### src/rtl/ext_code_loader.sv
// ext_code_loader: framed host byte stream -> shadow code buffer -> clear + SET_FLAG/SET_DATA replay.
// Define LOADER_CHKSUM_EN to build the trailing checksum byte and CHK state.
module ext_code_loader #(
   parameter int DEPTH   = 8,
   parameter int SET_GAP = 2,
   parameter int TIMEOUT = 100000
) (
   input  logic        iClk,
   input  logic        iRst_n,
   input  logic [7:0]  iByte,
   input  logic        iByteValid,
   output logic        oByteReady,
   output logic        oTblRst,
   output logic        oSET_FLAG,
   output logic [31:0] oSET_DATA,
   output logic        oBusy,
   output logic        oDone,
   output logic        oErr,
   output logic [1:0]  oErrCode
);
   localparam int IW = (DEPTH > 1) ? $clog2(DEPTH) : 1;
   localparam int GW = (SET_GAP > 1) ? $clog2(SET_GAP) : 1;
   localparam int TW = (TIMEOUT > 0) ? $clog2(TIMEOUT + 1) : 1;
   localparam logic [7:0] HDR = 8'hA5;

   typedef enum logic [3:0] {
      S_IDLE, S_CNT, S_DATA, S_CHK, S_CLR, S_SETUP, S_PULSE, S_HOLD, S_DONE
   } state_t;

   state_t        state_q, state_d;
   logic [IW-1:0] last_q, last_d;
   logic [IW-1:0] idx_q, idx_d;
   logic [1:0]    bcnt_q, bcnt_d;
   logic [23:0]   asm_q, asm_d;
   logic [GW-1:0] gap_q, gap_d;
   logic [TW-1:0] to_q, to_d;
   logic [31:0]   shadow_q [DEPTH];
   logic          shadow_we;
   logic [31:0]   shadow_wdata;
   logic          xfer;
`ifdef LOADER_CHKSUM_EN
   logic [7:0]    chk_q, chk_d;
`endif

   logic          rdy_q, rdy_d;
   logic          tblrst_q, tblrst_d;
   logic          flag_q, flag_d;
   logic [31:0]   data_q, data_d;
   logic          busy_q, busy_d;
   logic          done_q, done_d;
   logic          err_q, err_d;
   logic [1:0]    code_q, code_d;

   always_comb begin
      state_d      = state_q;
      last_d       = last_q;
      idx_d        = idx_q;
      bcnt_d       = bcnt_q;
      asm_d        = asm_q;
      gap_d        = gap_q;
      to_d         = to_q;
      shadow_we    = 1'b0;
      shadow_wdata = {iByte, asm_q};
      err_d        = 1'b0;
      code_d       = code_q;
      data_d       = data_q;
      xfer         = iByteValid && rdy_q;
`ifdef LOADER_CHKSUM_EN
      chk_d        = chk_q;
`endif

      case (state_q)
         S_IDLE: begin
            if (xfer && iByte == HDR) state_d = S_CNT;
         end
         S_CNT: begin
            if (xfer) begin
               if (iByte == 8'd0 || iByte > 8'(DEPTH)) begin
                  err_d   = 1'b1;
                  code_d  = 2'd1;
                  state_d = S_IDLE;
               end else begin
                  last_d  = IW'(iByte - 8'd1);
                  idx_d   = '0;
                  bcnt_d  = '0;
`ifdef LOADER_CHKSUM_EN
                  chk_d   = iByte;
`endif
                  state_d = S_DATA;
               end
            end
         end
         S_DATA: begin
            if (xfer) begin
               // Bytes arrive LSB first, so each one shifts in from the top.
               asm_d  = {iByte, asm_q[23:8]};
               bcnt_d = bcnt_q + 2'd1;
`ifdef LOADER_CHKSUM_EN
               chk_d  = chk_q ^ iByte;
`endif
               if (bcnt_q == 2'd3) begin
                  shadow_we = 1'b1;
                  idx_d     = idx_q + 1'b1;
                  if (idx_q == last_q) begin
`ifdef LOADER_CHKSUM_EN
                     state_d = S_CHK;
`else
                     state_d = S_CLR;
`endif
                  end
               end
            end
         end
`ifdef LOADER_CHKSUM_EN
         S_CHK: begin
            if (xfer) begin
               if (iByte != chk_q) begin
                  err_d   = 1'b1;
                  code_d  = 2'd2;
                  state_d = S_IDLE;
               end else begin
                  state_d = S_CLR;
               end
            end
         end
`endif
         S_CLR: begin
            idx_d   = '0;
            gap_d   = '0;
            state_d = S_SETUP;
         end
         S_SETUP: begin
            if (gap_q == GW'(SET_GAP - 1)) begin
               gap_d   = '0;
               state_d = S_PULSE;
            end else begin
               gap_d = gap_q + 1'b1;
            end
         end
         S_PULSE: begin
            state_d = S_HOLD;
         end
         S_HOLD: begin
            if (gap_q == GW'(SET_GAP - 1)) begin
               gap_d = '0;
               if (idx_q == last_q) begin
                  state_d = S_DONE;
               end else begin
                  idx_d   = idx_q + 1'b1;
                  state_d = S_SETUP;
               end
            end else begin
               gap_d = gap_q + 1'b1;
            end
         end
         S_DONE: begin
            state_d = S_IDLE;
         end
         default: begin
            state_d = S_IDLE;
         end
      endcase

      // Inter-byte watchdog only while a frame is being received.
      if (state_q == S_CNT || state_q == S_DATA || state_q == S_CHK) begin
         if (xfer) begin
            to_d = '0;
         end else begin
            if (to_q != '1) to_d = to_q + 1'b1;
            if (TIMEOUT != 0 && to_d == TW'(TIMEOUT)) begin
               err_d   = 1'b1;
               code_d  = 2'd3;
               state_d = S_IDLE;
            end
         end
      end else begin
         to_d = '0;
      end

      rdy_d    = (state_d == S_IDLE) || (state_d == S_CNT) ||
                 (state_d == S_DATA) || (state_d == S_CHK);
      busy_d   = !((state_d == S_IDLE) || (state_d == S_DONE));
      tblrst_d = (state_d == S_CLR);
      flag_d   = (state_d == S_PULSE);
      done_d   = (state_d == S_DONE);
      if (state_d == S_SETUP) begin
         data_d = shadow_q[idx_d];
      end else if (state_d == S_DONE) begin
         data_d = '0;
      end
   end

   always_ff @(posedge iClk) begin
      if (!iRst_n) begin
         state_q  <= S_IDLE;
         last_q   <= '0;
         idx_q    <= '0;
         bcnt_q   <= '0;
         gap_q    <= '0;
         to_q     <= '0;
         rdy_q    <= 1'b0;
         tblrst_q <= 1'b0;
         flag_q   <= 1'b0;
         data_q   <= '0;
         busy_q   <= 1'b0;
         done_q   <= 1'b0;
         err_q    <= 1'b0;
         code_q   <= '0;
      end else begin
         state_q  <= state_d;
         last_q   <= last_d;
         idx_q    <= idx_d;
         bcnt_q   <= bcnt_d;
         gap_q    <= gap_d;
         to_q     <= to_d;
         rdy_q    <= rdy_d;
         tblrst_q <= tblrst_d;
         flag_q   <= flag_d;
         data_q   <= data_d;
         busy_q   <= busy_d;
         done_q   <= done_d;
         err_q    <= err_d;
         code_q   <= code_d;
      end
   end

   // Frame payload storage carries no reset; a new frame always overwrites it.
   always_ff @(posedge iClk) begin
      asm_q <= asm_d;
      if (shadow_we) shadow_q[idx_q] <= shadow_wdata;
`ifdef LOADER_CHKSUM_EN
      chk_q <= chk_d;
`endif
   end

   assign oByteReady = rdy_q;
   assign oTblRst    = tblrst_q;
   assign oSET_FLAG  = flag_q;
   assign oSET_DATA  = data_q;
   assign oBusy      = busy_q;
   assign oDone      = done_q;
   assign oErr       = err_q;
   assign oErrCode   = code_q;
endmodule
### config.mk
export PLATFORM = asap7
export DESIGN_NAME = ext_code_loader
export DESIGN_NICKNAME = d
export VERILOG_FILES = /design/src/rtl/ext_code_loader.sv
export SDC_FILE = /design/constraint.sdc
export NUM_CORES = 1
export LEC_CHECK = 0
export BUFFER_PORTS_ARGS = -buffer_cell BUFx2_ASAP7_75t_R
export CORE_UTILIZATION = 50
export CORNER = TC
export DETAILED_ROUTE_END_ITERATION = 10
export PLACE_DENSITY = 0.68
export SLEW_MARGIN = 20
export SYNTH_ARGS = -nofsm -noshare
export SYNTH_HDL_FRONTEND = slang
export SYNTH_SLANG_ARGS = --single-unit
### constraint.sdc
# times in ps, capacitances in fF
create_clock -name iClk -period 480 [get_ports iClk]
set_input_delay 120 -clock iClk [delete_from_list [all_inputs] [get_ports iClk]]
set_output_delay 120 -clock iClk [all_outputs]
set_load 1 [all_outputs]
### Word level (Yosys, flattened, before mapping)

Memories as Yosys holds them, arrays and structs flattened.
Cells that the tools add are included.

| word-level totals | value |
|---|---|
| register bits after elaboration | 94 |
| bits in writable memories | 256 |
| input bits | 11 |
| output and inout bits | 40 |
| logic and storage cells | 116 |
| memories kept | 1 |

| operators by class | value |
|---|---|
| add/sub/neg operators | 5 |
| order comparisons | 1 |
| equal/unequal tests | 22 |
| muxes and demuxes | 48 |
| bitwise gates (word level) | 3 |
| reductions and logical operators | 21 |

Memories:

| memory | depth | bits a word | rd ports | clocked after memory_dff | write ports | line | RTL |
|---|---|---|---|---|---|---|---|
| shadow_q | 8 | 32 | 1 | 0 | 1 | 37 | `logic [31:0] shadow_q [DEPTH];` |

Operator list:

| operator | number |
|---|---|
| $mux 32 | 2 |
| $mux 17 | 3 |
| $mux 4 | 11 |
| $eq 4x3->1 const B | 7 |
| $pmux 4 s7 | 1 |
| $mux 2 | 10 |
| $mux 3 | 6 |
| $add 17x1->17 const B | 1 |
| $eq 17x17->1 const B | 1 |
| $ne 17x17->1 const B | 1 |
| $eq 4x2->1 const B | 4 |
| $mux 1 | 12 |
| $pmux 3 s4 | 1 |
| $eq 4x1->1 const B | 2 |
| $eq 8x8->1 const B | 1 |
| $gt 8x4->1 const B | 1 |
| $logic_not 4->1 | 2 |
| $logic_not 8->1 | 1 |
| $logic_or 1x1->1 | 7 |
| $ne 2x2->1 const B | 3 |
| $reduce_bool 2->1 | 3 |
| $eq 4x4->1 const B | 1 |
| $pmux 2 s2 | 1 |
| $reduce_and 4->1 | 1 |
| other kinds (14) | 17 |

### Longest topological paths before layout

Gate-level depths: netlist (run 1).

| logic depth | value |
|---|---|
| depth after elaboration | 12 |
| depth in mapped cells | 11 |
| mapped depth without buffers | 8 |

### Worst setup path after synthesis (run 1)

No wires, ideal clock.

| timing path | value |
|---|---|
| path type | input port to flip-flop |
| start | input port iByte[4] |
| end | register data_q[0] (netlist: oSET_DATA[0]) |
| arrival | 417.3 ps |
| data required time | 462.2 ps |
| path slack | 45.0 ps |
| cell stages on the path | 10 |
| buffers on the path | 2 |
| path through | OR4x1 AOI211x1 OAI21x1 OR4x1 BUFx2 BUFx2 AO21x1 OA211x2 AOI211x1 OR3x1 |

| between the ends | value |
|---|---|
| word-level cells in the longest chain between the ends | 10 |

Ends and longest elaborated chain:

| element | line | RTL |
|---|---|---|
| start: declaration | 10 | `input logic [7:0] iByte,` |
| $gt 8x4->1 / $logic_not 8->1 (equally long branches) | 78 | `if (iByte == 8'd0 \|\| iByte > 8'(DEPTH)) begin` |
| $logic_or 1x1->1 | 78 |  |
| $mux 2 | 78 |  |
| $mux 4 | 77 | `if (xfer) begin` |
| $pmux 4 s7 | 72 | `case (state_q)` |
| $mux 4 | 170 | `if (TIMEOUT != 0 && to_d == TW'(TIMEOUT)) begin` |
| $mux 4 | 166 | `if (xfer) begin` |
| $mux 4 | 165 | `if (state_q == S_CNT \|\| state_q == S_DATA \|\| state_q == S_CHK) begin` |
| $eq 4x3->1 / $eq 4x4->1 (equally long branches) | 186, 188 |  |
| $mux 32 / $reduce_bool 2->1 (equally long branches) | n/a |  |
| end signal: assignment | 219 | `data_q <= data_d;` |
| end: declaration | 48 | `logic [31:0] data_q, data_d;` |

Parallel ways exist; a longest one is shown, timed or not.
A chain may end at the register's enable or synchronous reset.

### Worst setup path in the final report (run 1)

| timing path | value |
|---|---|
| start | register idx_q[2] |
| end | register data_q[3] (netlist: oSET_DATA[3]) |

| between the ends | value |
|---|---|
| word-level cells in the longest chain between the ends | 10 |

Ends and longest elaborated chain:

| element | line | RTL |
|---|---|---|
| start: declaration | 32 | `logic [IW-1:0] idx_q, idx_d;` |
| start signal: assignment | 212 | `idx_q <= idx_d;` |
| $eq 3x3->1 | 104, 146 |  |
| $mux 4 | 104 | `if (idx_q == last_q) begin` |
| $mux 4 | 101 | `if (bcnt_q == 2'd3) begin` |
| $mux 4 | 94 | `if (xfer) begin` |
| $pmux 4 s7 | 72 |  |
| $mux 4 | 170 |  |
| $mux 4 | 166 |  |
| $mux 4 | 165 |  |
| $eq 4x3->1 / $eq 4x4->1 (equally long branches) | 186, 188 |  |
| $mux 32 / $reduce_bool 2->1 (equally long branches) | n/a |  |

Parallel ways exist; a longest one is shown, timed or not.

==> impl_results.md, run 1 <==
- CP max-delay cell: DFFHQNx1
- WP data required: 564 ps
- Worst VDD drop: 4.45 mV
- Post-Synthesis Cells: 1710
- Placement Rows: 80
- Slew Limit Fails: 0
- Hold Path Class: flip-flop to flip-flop
- Most used DFF post-synth: DFFHQNx1
- Fin Setup TNS: 0 ps
- Critical path peak fanout: 47
- Final wirelength: 4910 um
- Pwr per Cell Area: 6070 nW/um^2
- Final Cycle Share: 91.2%
- Setup bufs post-CTS: 0
- Post-DRT Antenna Nets: 0
- Layout Cells excl Fill: 1860
- Clock Sink Count: 349
- H-tree depth: 1
- Setup crit start: idx_q[2]$_SDFF_PN0_
- Drc violations: 0
- Final nets: 1699
- Slowest stage delay, CP: 81 ps
- Fraction of layout cells with a size suffix above 1: 28.5%
- Hold Crit Depth: 1
- CP delay by family, top: simple AND/OR/NAND/NOR gates
- All-layer global routing usage: 10.4%
- Synth async-reset ratio: 0%
- RR Endpoint: oSET_DATA[3]$_SDFFE_PN0P_
- Worst slew pin tran: 132 ps
- Number of synthesized register bits: 349
- Crit start category: flip-flop
- Initial Util: 50.4%
- Max Fclk: 2280 MHz
- Final Hold Viols: 0
- Initial DRC Count: 379
- Maxcap violations: 0
- Crit path cell chain: XOR2x2, NOR3x1, OA21x2, OR4x1, NAND2x1, BUFx10, AOI211x1, OA21x2, OR3x1
- Reg2reg start: idx_q[2]$_SDFF_PN0_
- CTS Buffer Depth: 3
- Ys Warns: 1
- Port-buffer cells: 50
- Area delta synth->final: 5.08%
- Seq/Total Area, Yosys: 43.2%
- Minimum clock period: 438 ps
- Worst-Skew Late Latency: 92 ps
- Hold_buf cts: 0
- Grt ovf: 0
- Placed cells: 1826
- Syn Nets: 1721
- Routed wire per std cell: 2.64 um
- Drt pass-1 iters: 4
- Die H: 23.7 um
- FILL cells: 2337
- Core Area: 468 sq um
- CP Capture Type: flip-flop
- I/O pins: 51
- CTS tree: done
- Via count: 15200
- Num CTS Buffers: 20
- Cell Area, Synth: 236 sq um
- CTS root buffer: BUFx8
- Relative slew slack: 58.7%
- Vias in the first global route: 13600
- Unrepaired setup endpoints after global routing: false
- Die Wd: 23.7 um
- Clk_skew: 9.77 ps
- Final setup viols: 0
- Cts repair resizes: 0
- Hpwl dp: 2930 um
- Synth unique cells: 40
- Setup Crit Path Kind: flip-flop to flip-flop
- DIE AREA: 562 sq um
- Hold Path End: shadow_q[3][18]$_DFFE_PP_
- CP arrival: 522 ps
- Most frequent CP cell: OA21x2
- Reg2reg path depth: 9
- Run status: finished clean
- Clock Pin Slew Worst Setup and Hold Paths: 19 ps
- Bufs and invs on worst path: 1
- Largest net degree at the start of global routing: 97
- FF-to-FF setup slack: 42 ps
- Hold_ws: 51.9 ps
- Leakage: 258 nW
- Final Wtd Congestion: 0.548
- Worst Hold Launch: shadow_q[3][18]$_DFFE_PP_
- Vias per cell: 8.16
- Synth Area per Inst: 0.138 sq um
- Ant diodes: 0
- First-pass GRT wire length: 7510 um
[stage by stage]
stage	cell area, sq um	utilization, %	power, W	setup slack [ps]
global placement	240	51.3	0.000922	13.5
floorplan	236	-	0.000916	45.0
detailed placement	240	51.3	0.000922	7.92
finish	248	53.0	0.00150	42.2
CTS	248	53.0	0.00151	51.5
global route	248	53.0	0.00153	33.5
[registers in the layout (all words and copies together) (netlist names), 2 cells and up]
name       cells
to_q          17
last_q         3
shadow_q     256
oErrCode       2
oSET_DATA     32
asm_q         24
idx_q          3
bcnt_q         2
state_q        4
[per-layer routing]
metal | vias up | track usage (%) | wire, um
M4 | 62 | 1.85 | 470
M6 | 0 | 0 | 1
M2 | 8487 | 26.4 | 2020
M3 | 798 | 20.9 | 2350
M5 | 2 | 1.27 | 67
M7 | - | 0 | 0
M1 | 5827 | - | -
[layout make-up]
class,count,area [sq um],area share (%)
Clock buffer,30,7.26,2.93
Clock inverter,4,0.321,0.129
Inverter,62,2.73,1.10
Multi-Input combinational cell,1134,119,47.9
Sequential cell,349,102,41.1
Tap cell,160,4.67,1.88
Timing Repair Buffer,121,12.4,4.99
[Yosys cell counts, drive strengths merged, types with 4 or more instances]
cell type | number | area (sq um)
NAND2 | 14 | 1.22
BUF | 165 | 12.6
INV | 62 | 2.73
AOI21 | 210 | 24.5
DFFHQN | 349 | 102
OR5 | 4 | 0.481
OR3 | 52 | 4.56
AND3 | 129 | 11.3
OR4 | 9 | 0.948
AND5 | 5 | 0.583
OAI21 | 9 | 1.05
OR2 | 7 | 0.642
AND2 | 210 | 18.5
AO21 | 149 | 13.0
XOR2 | 12 | 1.92
AND4 | 8 | 0.831
NOR2 | 116 | 10.1
AOI211 | 96 | 16.8
OA21 | 49 | 5.00
OA211 | 39 | 4.55
[worst max path at each step]
| stage | to | depth (start not counted) |
|---|---|---|
| floorplan | oSET_DATA[0]$_SDFFE_PN0P_ | 10 |
| global placement | oSET_DATA[14]$_SDFFE_PN0P_ | 11 |
| detailed placement | oSET_DATA[10]$_SDFFE_PN0P_ | 10 |
| CTS | oSET_DATA[10]$_SDFFE_PN0P_ | 9 |
| global route | oSET_DATA[3]$_SDFFE_PN0P_ | 9 |
| finish | oSET_DATA[3]$_SDFFE_PN0P_ | 9 |
[kinds of logic after synthesis]
group	count (synthesis)	share of synthesized area, %
buffers and inverters	227	6.52
and+or+nand+nor	559	21.2
AOI/OAI and AO/OA	561	28.1
xor gates and xnor gates	14	0.952
DFF	349	43.2
[where the power goes]
| part | internal (W) | leakage, nW | switching [W] |
|---|---|---|---|
| Combinational | 0.00000990 | 172 | 0.0000128 |
| Sequential | 0.000863 | 74.6 | 0.00000812 |
| Clock | 0.000314 | 11.4 | 0.000297 |
[cell usage in the layout (no fill, tap or decap), types with 7 or more instances in the layout]
master | netlist | layout
AND2x2 | 208 | 208
BUFx2 | 143 | 54
XOR2x2 | 12 | 12
OR3x1 | 51 | 51
NAND2x1 | 14 | 14
BUFx16f | 0 | 18
AND4x1 | 7 | 7
BUFx3 | 17 | 37
BUFx6f | 5 | 29
AOI21x1 | 210 | 210
OR4x1 | 7 | 7
AO21x1 | 148 | 148
DFFHQNx1 | 349 | 349
INVx1 | 61 | 61
OA21x2 | 49 | 49
OA211x2 | 39 | 39
NOR2x1 | 116 | 116
AND3x1 | 129 | 129
OAI21x1 | 9 | 9
AOI211x1 | 96 | 96
Power figures use the tool's default switching activity.
==> inputs of run 2 (changes only) <==
--- a/config.mk
+++ b/config.mk
@@ -10,6 +10,7 @@
 export CORNER = TC
 export DETAILED_ROUTE_END_ITERATION = 10
 export PLACE_DENSITY = 0.68
+export REMOVE_ABC_BUFFERS = 1
 export SLEW_MARGIN = 20
 export SYNTH_ARGS = -nofsm -noshare
 export SYNTH_HDL_FRONTEND = slang
==> impl_results.md, run 2 (synthesized netlist as in run 1, its figures left out) <==
- Cts repair resizes: 0 (unchanged)
- Share of power burned in registers: 56.7% (-1.2 points)
- Hold_buf cts: 0 (unchanged)
- Initial Util: 50.4% (unchanged)
- CP arrival: 498 ps (-23 ps)
- H-tree depth: 1 (unchanged)
- DIE AREA: 562 sq um (unchanged)
- Maxcap violations: 0 (unchanged)
- Minimum clock period: 425 ps (-12.4 ps)
- Commonest cells after routing, fill and taps aside: DFFHQNx1 (349), AOI21x1 (210), AND2x2 (208)
- Worst slew pin tran: 166 ps (+33.5 ps)
- CP max-delay cell: DFFHQNx1
- CTS Buffer Depth: 3 (unchanged)
- Slew Limit Fails: 0 (unchanged)
- Clock Sink Count: 349 (unchanged)
- Critical path peak fanout: 15 (-68%)
- Drt pass-1 iters: 4 (unchanged)
- Num CTS Buffers: 20 (unchanged)
- Worst-Skew Late Latency: 92 ps (about the same)
- Final wirelength: 4890 um (-0.39%)
- Final Wtd Congestion: 0.546 (-0.46%)
- CTS root buffer: BUFx8
- Final Cycle Share: 88.6% (-2.6 points)
- WP data required: 553 ps (-11 ps)
- Run status: finished clean
- Switch Pwr: 0.000323 W (+1.7%)
- Placement Rows: 80 (unchanged)
- Combinational share of power: 1.5% (about the same)
- Int Pwr: 0.00121 W (+2.2%)
- Final nets: 1718 (+1.1%)
- Crit start category: flip-flop
- Slowest stage delay, CP: 72 ps (-9 ps)
- Vias in the first global route: 13800 (+1.7%)
- Via count: 15200 (+0.020%)
- Area delta synth->final: 6.01%
- All-layer global routing usage: 10.3% (-0.014 points)
- Initial DRC Count: 276 (-27%)
- Port-buffer cells: 50 (unchanged)
- Largest Register: shadow_q
- Core Area: 468 sq um (unchanged)
- Worst VDD drop: 5.51 mV (+24%)
- Post-DRT Antenna Nets: 0 (unchanged)
- Ant diodes: 0 (unchanged)
- Unrepaired setup endpoints after global routing: false
- Vias per cell: 8.07 (-1.0%)
- Crit path cell chain: XOR2x2, NOR3x1, OA21x2, OR5x1, AO21x1, OR4x1, BUFx6f, AOI211x1, AO221x1
- Fin Setup TNS: 0 ps (unchanged)
- Leakage: 262 nW (+1.6%)
- Die Wd: 23.7 um (unchanged)
- Grt ovf: 0 (unchanged)
- Relative slew slack: 48.3% (-10 points)
- First-pass GRT wire length: 7560 um (+0.65%)
- Setup Crit Path Kind: flip-flop to flip-flop
- Hold Path Class: flip-flop to flip-flop
- Clk_skew: 9.76 ps (-0.00853 ps)
- I/O pins: 51 (unchanged)
- Max reg flops: 256 (unchanged)
- Max Fclk: 2350 MHz (+2.9%)
- Die H: 23.7 um (unchanged)
- Sw Share: 21.0% (-0.073 points)
- Final Hold Viols: 0 (unchanged)
- Final Cell Area: 250 sq um (+0.88%)
- CP delay by family, top: simple AND/OR/NAND/NOR gates
- CP Capture Type: flip-flop
- Largest net degree at the start of global routing: 68 (-30%)
- Pwr per Cell Area: 6140 nW/um^2 (+1.2%)
- Most common cell after layout, fill and taps aside: DFFHQNx1
- Drc violations: 0 (unchanged)
- CTS tree: done
- Hpwl dp: 3080 um (+5.1%)
- Fraction of layout cells with a size suffix above 1: 29.4% (+0.83 points)
- Routed wire per std cell: 2.60 um (-1.4%)
- Bufs and invs on worst path: 1 (unchanged)
- Clock share of power: 41.8% (+1.2 points)
- Clock Pin Slew Worst Setup and Hold Paths: 16 ps (-2 ps)
- Post-DP Area: 242 sq um (+0.59%)
- Final setup viols: 0 (unchanged)
- Setup bufs post-CTS: 0 (unchanged)
run 2: cell count changes in the layout (fill, tap and decap cells not counted):
cell	previous run	this run
BUFx10	5	4
BUFx24	1	0
BUFx3	37	51
BUFx6f	29	39
CKINVDCx10	0	1
INVx3	3	0
run 2: power groups by stage:
stage / sequential (W) / combinational (W) / clock, W
final: 0.000870 / 0.0000230 / 0.000642
after detailed placement: 0.000899 / 0.0000230 / 0
after global placement: 0.000899 / 0.0000229 / 0
after global routing: 0.000868 / 0.0000242 / 0.000669
after CTS: 0.000872 / 0.0000231 / 0.000648
after floorplan: 0.000898 / 0.0000122 / 0
run 2: cell type report:
class                      instances  area [sq um]
timing repair buffer             140          13.8
clock buffer                      33          7.87
multi-input combinational       1134           119
inverter                          62          2.73
fill                            2314           218
sequential                       349           102
clock inverter                     2         0.452
tap                              160          4.67
run 2: stage by stage:
stage | hold WS (ps) | instances | worst slack [ps] | total power, W | util [%]
floorplan | 50.5 | 1545 | -840 | 0.000910 | -
global placement | 51.4 | 1845 | 12.2 | 0.000922 | 51.6
detailed placement | 52.2 | 1845 | 8.09 | 0.000922 | 51.6
CTS | 52.2 | 1880 | 55.4 | 0.00154 | 53.4
global route | 53.8 | 1880 | 41.0 | 0.00156 | 53.4
finish | 51.9 | 1880 | 54.5 | 0.00154 | 53.4
run 2: final timing paths:
| path | slack [ps] | startpoint | endpoint | cells past startpoint |
|---|---|---|---|---|
| max | 55 | idx_q[0]$_SDFF_PN0_ | oSET_DATA[14]$_SDFFE_PN0P_ | 9 |
| min | 52 | shadow_q[3][8]$_DFFE_PP_ | shadow_q[3][8]$_DFFE_PP_ | 1 |
| max reg2reg | 55 | idx_q[0]$_SDFF_PN0_ | oSET_DATA[14]$_SDFFE_PN0P_ | 9 |
| min reg2reg | 52 | shadow_q[3][8]$_DFFE_PP_ | shadow_q[3][8]$_DFFE_PP_ | 1 |
run 2: layer usage:
metal	track usage, %	vias up	part of all wire (%)	routed length [um]
M4	1.70	56	7.9	387
M5	0.936	0	1.2	59
M3	21.4	698	49	2410
M6	0	0	0	0
M1	-	5866	-	-
M2	26.1	8559	42	2030
M7	0	-	0	0
==> inputs of run 3 (changes only) <==
--- a/config.mk
+++ b/config.mk
@@ -10,7 +10,9 @@
 export CORNER = TC
 export DETAILED_ROUTE_END_ITERATION = 10
 export PLACE_DENSITY = 0.68
+export RECOVER_POWER = 50
 export REMOVE_ABC_BUFFERS = 1
+export SKIP_LAST_GASP = 1
 export SLEW_MARGIN = 20
 export SYNTH_ARGS = -nofsm -noshare
 export SYNTH_HDL_FRONTEND = slang
==> impl_results.md, run 3 (synthesized netlist as in run 1, its figures left out) <==
- Run status: finished clean
- WP data required: 550 ps (-3 ps)
- Placed cells: 1845 (unchanged)
- Final Wtd Congestion: 0.546 (unchanged)
- Hold Path Class: flip-flop to flip-flop
- Num CTS Buffers: 20 (unchanged)
- Grt ovf: 0 (unchanged)
- Max Fclk: 2290 MHz (-2.4%)
- Routed wire length on M4: 384 um (-0.78%)
- CTS tree: done
- Initial Util: 50.4% (unchanged)
- Clk_skew: 9.88 ps (+0.120 ps)
- Cts repair resizes: 0 (unchanged)
- Leakage: 259 nW (-1.0%)
- Final setup viols: 0 (unchanged)
- Reg2reg start: state_q[3]$_SDFF_PN0_
- CTS root buffer: BUFx8
- Minimum clock period: 436 ps (+10.5 ps)
- Crit start category: flip-flop
- Die Wd: 23.7 um (unchanged)
- First-pass GRT wire length: 7560 um (unchanged)
- Hold Path End: shadow_q[3][14]$_DFFE_PP_
- Hpwl dp: 3080 um (unchanged)
- Largest net degree at the start of global routing: 68 (unchanged)
- Area delta synth->final: 5.71%
- Largest Register: shadow_q
- Routed wire per std cell: 2.61 um (+0.16%)
- Post-DRT Antenna Nets: 0 (unchanged)
- Hold Crit Depth: 1 (unchanged)
- Clock Sink Count: 349 (unchanged)
- Slowest stage delay, CP: 76 ps (+5 ps)
- Clock Pin Slew Worst Setup and Hold Paths: 17 ps (about the same)
- Ant diodes: 0 (unchanged)
- Setup bufs post-CTS: 0 (unchanged)
- Maxcap violations: 0 (unchanged)
- Critical path peak fanout: 24 (+9)
- M3 wire len: 2410 um (about the same)
- Pre-CTS setup slack: 8.09 ps (unchanged)
- Relative slew slack: 48.5% (+0.22 points)
- Vias in the first global route: 13800 (unchanged)
- CP delay by family, top: simple AND/OR/NAND/NOR gates
- Core Area: 468 sq um (unchanged)
- Via count: 15200 (+0.15%)
- Fraction of layout cells with a size suffix above 1: 29.3% (-0.058 points)
- Hold_buf cts: 0 (unchanged)
- M2 wire length: 2040 um (+0.44%)
- Unrepaired setup endpoints after global routing: false
- Final Hold Viols: 0 (unchanged)
- RR Endpoint: shadow_q[7][9]$_DFFE_PP_
- Slew Limit Fails: 0 (unchanged)
- DIE AREA: 562 sq um (unchanged)
- Die H: 23.7 um (unchanged)
- FF-to-FF setup slack: 44 ps (-10 ps)
- I/O pins: 51 (unchanged)
- Commonest cells after routing, fill and taps aside: DFFHQNx1 (349), AOI21x1 (210), AND2x2 (208)
- Worst Hold Launch: shadow_q[3][14]$_DFFE_PP_
- FILL cells: 2330 (+0.69%)
- Setup Crit Path Kind: flip-flop to flip-flop
- Crit path cell chain: NAND2x1, OR5x1, BUFx2, OR3x1, OR3x1, BUFx2, AND2x2, AOI21x1
- CP arrival: 506 ps (+8 ps)
- Final Cycle Share: 90.8% (+2.2 points)
- Reg2reg path depth: 8 (-1)
- Worst slew pin tran: 165 ps (-0.709 ps)
- All-layer global routing usage: 10.3% (unchanged)
- Setup ws final: 44.0 ps (-10.5 ps)
- Initial DRC Count: 260 (-5.8%)
- Layout Cells excl Fill: 1880 (unchanged)
- Most common cell after layout, fill and taps aside: DFFHQNx1
- Final wirelength: 4900 um (+0.16%)
- H-tree depth: 1 (unchanged)
- Drc violations: 0 (unchanged)
- CP Capture Type: flip-flop
- Port-buffer cells: 50 (unchanged)
- Drt pass-1 iters: 4 (unchanged)
- Vias per cell: 8.09 (+0.15%)
- Max reg flops: 256 (unchanged)
- CTS Buffer Depth: 3 (unchanged)
- Final nets: 1718 (unchanged)
- Placement Rows: 80 (unchanged)
- Worst VDD drop: 5.46 mV (-0.87%)
- Bufs and invs on worst path: 2 (+1)
- Worst-Skew Late Latency: 92 ps (about the same)
- Pwr per Cell Area: 6160 nW/um^2 (+0.26%)
- CP max-delay cell: DFFHQNx1
==> run 3: cell count changes in the layout (fill, tap and decap cells not counted) <==
cell and delta:
BUFx6f -7, BUFx2 +19, BUFx3 -12, INVx1 +1
INVx2 -1
==> run 3: worst max-delay path by stage <==
stage                                from                    endpoint  slack [ps]  depth (start not counted)
floorplan           state_q[1]$_SDFF_PN0_  oSET_DATA[14]$_SDFFE_PN0P_        -840                          8
global placement                 iByte[4]  oSET_DATA[31]$_SDFFE_PN0P_          12                         10
detailed placement               iByte[4]  oSET_DATA[31]$_SDFFE_PN0P_           8                         10
CTS                    to_q[0]$_SDFF_PP0_      oErrCode[0]$_SDFF_PN0_          55                          8
global route        state_q[3]$_SDFF_PN0_    shadow_q[6][9]$_DFFE_PP_          35                          8
finish              state_q[3]$_SDFF_PN0_    shadow_q[7][9]$_DFFE_PP_          44                          8
==> run 3: final cells by class <==
class | instances | area, sq um | share of cell area (%)
Sequential cell | 349 | 102 | 40.8
Tap cell | 160 | 4.67 | 1.87
Clock inverter | 2 | 0.452 | 0.181
Timing Repair Buffer | 140 | 13.1 | 5.26
Clock buffer | 33 | 7.87 | 3.16
Multi-Input combinational cell | 1134 | 119 | 47.6
Inverter | 62 | 2.71 | 1.09
==> run 3: report_power, final <==
part           internal, W  switching (W)  total (W)
logic           0.00000978      0.0000130  0.0000229
registers         0.000862     0.00000772   0.000870
clock network     0.000340       0.000302   0.000642
total              0.00121       0.000323    0.00153
==> run 3: worst reg2reg max path, delay by kind of cell (launching register included) <==
family,cells,stage delay [ps]
compound gates,1,13
flops,1,76
simple gates,5,220
buf+inv,2,109
==> run 3: layer usage <==
layer / vias to the layer above / share of wire (%) / GRT usage, %
M5: 0 / 1.2 / 0.936
M3: 705 / 49 / 21.4
M4: 58 / 7.8 / 1.70
M2: 8573 / 42 / 26.1
M6: 0 / 0 / 0
M1: 5866 / - / -
M7: - / 0 / 0
==> run 3: through the flow <==
stage	setup TNS, ps	utilization, %	instance area, sq um	hold WS (ps)	total power, W
finish	0	53.3	249	52.0	0.00153
global route	0	53.3	249	53.8	0.00156
CTS	0	53.4	250	52.2	0.00154
detailed placement	0	51.6	242	52.2	0.000922
global placement	0	51.6	242	51.4	0.000922
floorplan	-32573	-	223	50.5	0.000910
